[src/rtl/wb_port_arbiter_pkg.sv]
// Shared constants for the register-file writeback arbiter.
//   ID_*                 : requester IDs reported on grant_id
//   DEFAULT_WIDTH        : default writeback data width
//   DEFAULT_STARVE_LIMIT : default secondary starvation threshold
//   RD_W                 : register index width
package wb_port_arbiter_pkg;

  localparam int unsigned DEFAULT_WIDTH        = 64;
  localparam int unsigned DEFAULT_STARVE_LIMIT = 4;
  localparam int unsigned RD_W                 = 5;
  localparam int unsigned ID_W                 = 2;

  localparam logic [ID_W-1:0] ID_PIPE = 2'd0;
  localparam logic [ID_W-1:0] ID_MD   = 2'd1;
  localparam logic [ID_W-1:0] ID_LSU  = 2'd2;
  localparam logic [ID_W-1:0] ID_NONE = 2'd3;

endpackage

[src/rtl/wb_rr_arb2.sv]
// Two-way round-robin between the mul/div and load-return requesters, with
// per-requester starvation counters.
//   clk, reset_n      : clock, async active-low reset
//   md_req, lsu_req   : requester valid with a nonzero destination
//   md_acc, lsu_acc   : requester was accepted this cycle (from the top)
//   md_sel_c          : md is the preferred secondary this cycle
//   lsu_sel_c         : lsu is the preferred secondary this cycle
//   sec_urgent_c      : the preferred secondary is saturated and outranks pipe
module wb_rr_arb2
  import wb_port_arbiter_pkg::*;
#(
  parameter int unsigned STARVE_LIMIT = DEFAULT_STARVE_LIMIT
) (
  input  logic clk,
  input  logic reset_n,
  input  logic md_req,
  input  logic lsu_req,
  input  logic md_acc,
  input  logic lsu_acc,
  output logic md_sel_c,
  output logic lsu_sel_c,
  output logic sec_urgent_c
);

  localparam int unsigned CNT_W = $clog2(STARVE_LIMIT + 1);
  localparam logic [CNT_W-1:0] CNT_MAX = CNT_W'(STARVE_LIMIT);

  // ptr == 0 favours md, ptr == 1 favours lsu
  logic             ptr_q, ptr_d;
  logic [CNT_W-1:0] md_cnt_q, md_cnt_d;
  logic [CNT_W-1:0] lsu_cnt_q, lsu_cnt_d;
  logic             md_sat, lsu_sat;

  assign md_sat  = (md_cnt_q == CNT_MAX);
  assign lsu_sat = (lsu_cnt_q == CNT_MAX);

  // Secondary selection: a lone saturated requester beats the pointer,
  // otherwise the pointer decides when both request.
  always_comb begin
    md_sel_c     = 1'b0;
    lsu_sel_c    = 1'b0;
    sec_urgent_c = 1'b0;
    if (md_req && lsu_req) begin
      if (md_sat && !lsu_sat) begin
        md_sel_c = 1'b1;
      end else if (lsu_sat && !md_sat) begin
        lsu_sel_c = 1'b1;
      end else if (!ptr_q) begin
        md_sel_c = 1'b1;
      end else begin
        lsu_sel_c = 1'b1;
      end
    end else if (md_req) begin
      md_sel_c = 1'b1;
    end else if (lsu_req) begin
      lsu_sel_c = 1'b1;
    end
    sec_urgent_c = (md_sel_c && md_sat) || (lsu_sel_c && lsu_sat);
  end

  // Next-state for pointer and counters.
  always_comb begin
    ptr_d     = ptr_q;
    md_cnt_d  = md_cnt_q;
    lsu_cnt_d = lsu_cnt_q;
    if (md_acc || lsu_acc) begin
      ptr_d = ~ptr_q;
    end
    if (!md_req || md_acc) begin
      md_cnt_d = '0;
    end else if (!md_sat) begin
      md_cnt_d = md_cnt_q + CNT_W'(1);
    end
    if (!lsu_req || lsu_acc) begin
      lsu_cnt_d = '0;
    end else if (!lsu_sat) begin
      lsu_cnt_d = lsu_cnt_q + CNT_W'(1);
    end
  end

  always_ff @(posedge clk or negedge reset_n) begin
    if (!reset_n) begin
      ptr_q     <= 1'b0;
      md_cnt_q  <= '0;
      lsu_cnt_q <= '0;
    end else begin
      ptr_q     <= ptr_d;
      md_cnt_q  <= md_cnt_d;
      lsu_cnt_q <= lsu_cnt_d;
    end
  end

endmodule

[src/rtl/wb_port_arbiter.sv]
// Register-file writeback arbiter: pipeline has priority over mul/div and
// load-return unless a secondary is starved; one write per cycle, latency 1.
//   clk, reset_n                        : clock, async active-low reset
//   pipe_valid/ready, pipe_rd/data      : requester 0
//   md_valid/ready, md_rd/data          : requester 1
//   lsu_valid/ready, lsu_rd/data        : requester 2
//   reg_write, rd, writedata, grant_id  : registered register-file write
module wb_port_arbiter
  import wb_port_arbiter_pkg::*;
#(
  parameter int unsigned WIDTH        = DEFAULT_WIDTH,
  parameter int unsigned STARVE_LIMIT = DEFAULT_STARVE_LIMIT
) (
  input  logic              clk,
  input  logic              reset_n,
  input  logic              pipe_valid,
  output logic              pipe_ready,
  input  logic [RD_W-1:0]   pipe_rd,
  input  logic [WIDTH-1:0]  pipe_data,
  input  logic              md_valid,
  output logic              md_ready,
  input  logic [RD_W-1:0]   md_rd,
  input  logic [WIDTH-1:0]  md_data,
  input  logic              lsu_valid,
  output logic              lsu_ready,
  input  logic [RD_W-1:0]   lsu_rd,
  input  logic [WIDTH-1:0]  lsu_data,
  output logic              reg_write,
  output logic [RD_W-1:0]   rd,
  output logic [WIDTH-1:0]  writedata,
  output logic [ID_W-1:0]   grant_id
);

  logic pipe_req, md_req, lsu_req;
  logic pipe_acc, md_acc, lsu_acc;
  logic md_sel_c, lsu_sel_c, sec_urgent_c;

  logic             acc_any;
  logic [ID_W-1:0]  acc_id;
  logic [RD_W-1:0]  acc_rd;
  logic [WIDTH-1:0] acc_data;

  // rd == 0 requests never compete; they are swallowed on sight.
  assign pipe_req = pipe_valid && (pipe_rd != '0);
  assign md_req   = md_valid   && (md_rd   != '0);
  assign lsu_req  = lsu_valid  && (lsu_rd  != '0);

  wb_rr_arb2 #(
    .STARVE_LIMIT (STARVE_LIMIT)
  ) u_rr (
    .clk          (clk),
    .reset_n      (reset_n),
    .md_req       (md_req),
    .lsu_req      (lsu_req),
    .md_acc       (md_acc),
    .lsu_acc      (lsu_acc),
    .md_sel_c     (md_sel_c),
    .lsu_sel_c    (lsu_sel_c),
    .sec_urgent_c (sec_urgent_c)
  );

  // Pipe wins unless the preferred secondary is saturated.
  assign pipe_acc = reset_n && pipe_req && !sec_urgent_c;
  assign md_acc   = reset_n && md_sel_c  && !pipe_acc;
  assign lsu_acc  = reset_n && lsu_sel_c && !pipe_acc;

  assign pipe_ready = reset_n && pipe_valid && ((pipe_rd == '0) || pipe_acc);
  assign md_ready   = reset_n && md_valid   && ((md_rd   == '0) || md_acc);
  assign lsu_ready  = reset_n && lsu_valid  && ((lsu_rd  == '0) || lsu_acc);

  // Mux the accepted request into the write register.
  always_comb begin
    acc_any  = 1'b0;
    acc_id   = ID_NONE;
    acc_rd   = pipe_rd;
    acc_data = pipe_data;
    if (pipe_acc) begin
      acc_any = 1'b1;
      acc_id  = ID_PIPE;
    end else if (md_acc) begin
      acc_any  = 1'b1;
      acc_id   = ID_MD;
      acc_rd   = md_rd;
      acc_data = md_data;
    end else if (lsu_acc) begin
      acc_any  = 1'b1;
      acc_id   = ID_LSU;
      acc_rd   = lsu_rd;
      acc_data = lsu_data;
    end
  end

  // Write register; rd/writedata hold when nothing is accepted.
  always_ff @(posedge clk or negedge reset_n) begin
    if (!reset_n) begin
      reg_write <= 1'b0;
      rd        <= '0;
      writedata <= '0;
      grant_id  <= ID_NONE;
    end else begin
      reg_write <= acc_any;
      grant_id  <= acc_id;
      if (acc_any) begin
        rd        <= acc_rd;
        writedata <= acc_data;
      end
    end
  end

endmodule

[config.mk]
export PLATFORM = ihp-sg13g2
export DESIGN_NAME = wb_port_arbiter
export DESIGN_NICKNAME = d
export VERILOG_FILES = /design/src/rtl/wb_port_arbiter_pkg.sv /design/src/rtl/wb_rr_arb2.sv /design/src/rtl/wb_port_arbiter.sv
export SDC_FILE = /design/constraint.sdc
export NUM_CORES = 1
export LEC_CHECK = 0
export BUFFER_PORTS_ARGS = -buffer_cell sg13g2_buf_4
export CAP_MARGIN = 30
export CORE_MARGIN = 20
export CORE_UTILIZATION = 47
export DETAILED_ROUTE_END_ITERATION = 10
export PLACE_DENSITY = 0.88
export RECOVER_POWER = 100
export SKIP_LAST_GASP = 1
export SYNTH_ARGS = -nofsm -noshare
export SYNTH_HDL_FRONTEND = slang
export SYNTH_SLANG_ARGS = --single-unit
export TNS_END_PERCENT = 5
[constraint.sdc]
create_clock -name clk -period 1.9 [get_ports clk]
set_input_delay 0.38 -clock clk [delete_from_list [all_inputs] [get_ports clk]]
set_output_delay 0.38 -clock clk [all_outputs]
set_load 0.005 [all_outputs]
==> flow_metrics.env <==
export IMPL_synth_seq_cells=79
export IMPL_yosysSeqAreaShare_pct=45.1
export IMPL_insertion_delay_ns=0.33
export IMPL_ir_worst_vdd_mv=5.73
export IMPL_metal3_length_um=12300
export IMPL_worstReg2RegStart="u_rr.lsu_cnt_q[0]"
export IMPL_cts_path_max_buffers=2
export IMPL_grt_max_degree=17
export IMPL_cts_resized=0
export IMPL_start_util_pct=48.1
export IMPL_p_per_area_nw_per_um2=373
export IMPL_rsz0062_at_grt="no"
export IMPL_drt_metal2_wl_um=15100
export IMPL_drv_fanout=1
export IMPL_cp_arrival_ns=1.95
export IMPL_cap_viol_max_count=0
export IMPL_coreArea_um2=17800
export IMPL_areaGrowthSynthToFinish_pct=52.9
export IMPL_drive_above_1_share_pct=27.5
export IMPL_die_y_um=175
export IMPL_wirelength_um=29300
export IMPL_hold_viol=0
export IMPL_grt_pass1_vias=5570
export IMPL_post_route_drc_count=0
export IMPL_syn_area_per_cell_um2=15.8
export IMPL_antenna_cells=0
export IMPL_crit_type="reg -> reg"
export IMPL_clock_sinks=79
export IMPL_critPathLaunchType="flop"
export IMPL_yosysWarnings=1
export IMPL_dieArea_um2=30700
export IMPL_finalSetupViolations=0
export IMPL_dp_hpwl_um=25000
export IMPL_grt_pass1_wl_um=42400
export IMPL_drtPass1Iterations=5
export IMPL_num_vias=5637
export IMPL_synth_nets=757
export IMPL_die_w_um=175
export IMPL_placedCellCount=879
export IMPL_routedWlPerCell_um=32.7
export IMPL_layout_common_cells="277 x o21ai_1, 213 x buf_4, 107 x buf_1"
export IMPL_reg2reg_to="writedata[22]"
export IMPL_whs_path_depth=3
export IMPL_slew_violations=0
export IMPL_hold_path_class="in -> reg"
export IMPL_taps=0
export IMPL_gp_congestion=0.621
export IMPL_fmax_mhz=567
export IMPL_drt_initial_drc_count=387
export IMPL_clkSlewWorstSetupHoldPaths_ns=0.03
export IMPL_ant_nets=0
export IMPL_p_leak_nw=413
export IMPL_critPathRequiredTime_ns=2.09
export IMPL_critPathMaxFanout=8
export IMPL_worstMarginPinSlew_ns=0.264
export IMPL_status="finished with violations"
export IMPL_finalCritPeriodShare_pct=92.8
export IMPL_min_delay_start="pipe_rd[2]"
export IMPL_tns_ns=0
export IMPL_postCtsSetupRepairBufs=0
export IMPL_r2r_slack_ns=0.14
export IMPL_period_needed_ns=1.76
export IMPL_io_buffers=286
export IMPL_fin_cells=897
export IMPL_r2r_cells=8
export IMPL_yosysUniqueCellTypes=26
export IMPL_power_mw=4.90
export IMPL_antenna_found_initial=0
export IMPL_overflow=0
export IMPL_cts_tree="built"
export IMPL_num_rows=35
export IMPL_htreeDepth=4
export IMPL_nNetsFinal=1110
export IMPL_final_util_pct=73.6
export IMPL_synthFlopType="dfrbpq_1"
export IMPL_metal4_length_um=1850
export IMPL_synthCells=545
export IMPL_pin_count=287
export IMPL_post_place_ws_ns=0.0335
export IMPL_worst_slack_ns=0.136
export IMPL_syn_area_um2=8590
export IMPL_mostFrequentLayoutCell="o21ai_1"
export IMPL_hold_end="rd[2]"
export IMPL_crit_path_end_kind="flop"
export IMPL_numCtsBuffers=17
export IMPL_root_buffer="buf_4"
export IMPL_violations="max-fanout violations"
export IMPL_cts_hold_buf=0
export IMPL_finalClockSkew_ns=0.00564
export IMPL_fill_cells=809
export IMPL_relSlewSlack_pct=89.5
export IMPL_grtUsageTotal_pct=12.4
export IMPL_viasPerCell=6.28
==> routing by layer <==
metal   part of all wire, %  global-route usage (%)
Metal5                    0                       0
Metal4                  6.3                   0.812
Metal3                   42                    18.3
Metal2                   52                    32.3
==> power breakdown <==
part           internal, mW  switching, mW
combinational         0.624          0.568
clock                 0.635          0.444
sequential             2.54         0.0845
total                  3.80           1.10
==> per-stage QoR <==
stage	hold slack, ns	instance area (um^2)
6_report	0.262	13100
2_1_floorplan	0.260	8590
3_5_place_dp	0.296	12900
5_1_grt	0.242	13100
4_1_cts	0.255	13300
3_3_place_gp	0.295	12900
==> synthesized netlist by cell type (2+ instances only) <==
library cell	instances	area (um^2)
a21o_1	73	927
a21oi_1	5	45.4
a21oi_2	2	29.0
a221oi_1	2	29.0
a22oi_1	2	21.7
buf_1	11	79.8
buf_2	26	236
buf_4	11	160
buf_8	8	189
dfrbpq_1	79	3870
inv_1	12	65.3
nand2_1	12	87.1
nand2b_1	2	18.1
nand3_1	2	18.1
nor2_1	5	36.3
nor3_2	3	49.0
nor4_2	2	43.5
o21ai_1	277	2510
xnor2_1	4	58.1
==> sequential cells by signal, summed over array words and instances (netlist names) <==
name / flops
u_rr.ptr_q: 1
reg_write: 1
writedata: 64
rd: 5
u_rr.lsu_cnt_q: 3
grant_id: 2
u_rr.md_cnt_q: 3
==> how the worst max path moves through the flow <==
stage | from | to | slack [ns] | cells after the start
6_report | u_rr.lsu_cnt_q[0] | writedata[22] | 0.14 | 8
2_1_floorplan | md_rd[0] | md_ready | 0.27 | 7
3_5_place_dp | md_rd[0] | writedata[54] | 0.03 | 9
5_1_grt | u_rr.md_cnt_q[0] | md_ready | 0.02 | 7
4_1_cts | md_rd[0] | md_ready | 0.11 | 7
3_3_place_gp | md_rd[0] | writedata[32] | 0.09 | 10
==> kinds of logic (layout without fill, tap and decap cells) <==
logic type	after synthesis	in the layout	share of synthesized area [%]
AO/OA/AOI/OAI	361	361	41.5
XOR/XNOR	5	5	0.845
buffers and inverters	69	421	9.02
flip-flops	79	79	45.1
AND/OR/NAND/NOR	31	31	3.53
==> layout make-up <==
class	count	area (um^2)	area share (%)
Clock buffer	17	392	2.99
Clock inverter	1	5.44	0.0415
Timing Repair Buffer	391	4860	37.0
Multi-Input combinational cell	397	3930	30.0
Sequential cell	79	3870	29.5
Inverter	12	65.3	0.498
==> critical path: stages, from the launching register on <==
cell and delay (ns):
dfrbpq_1 0.22, nor3_2 0.22, a21o_1 0.18, a21o_1 0.12, buf_1 0.20, buf_1 0.25
buf_1 0.23, o21ai_1 0.09, o21ai_1 0.12
(Power assumes the default switching activity.)
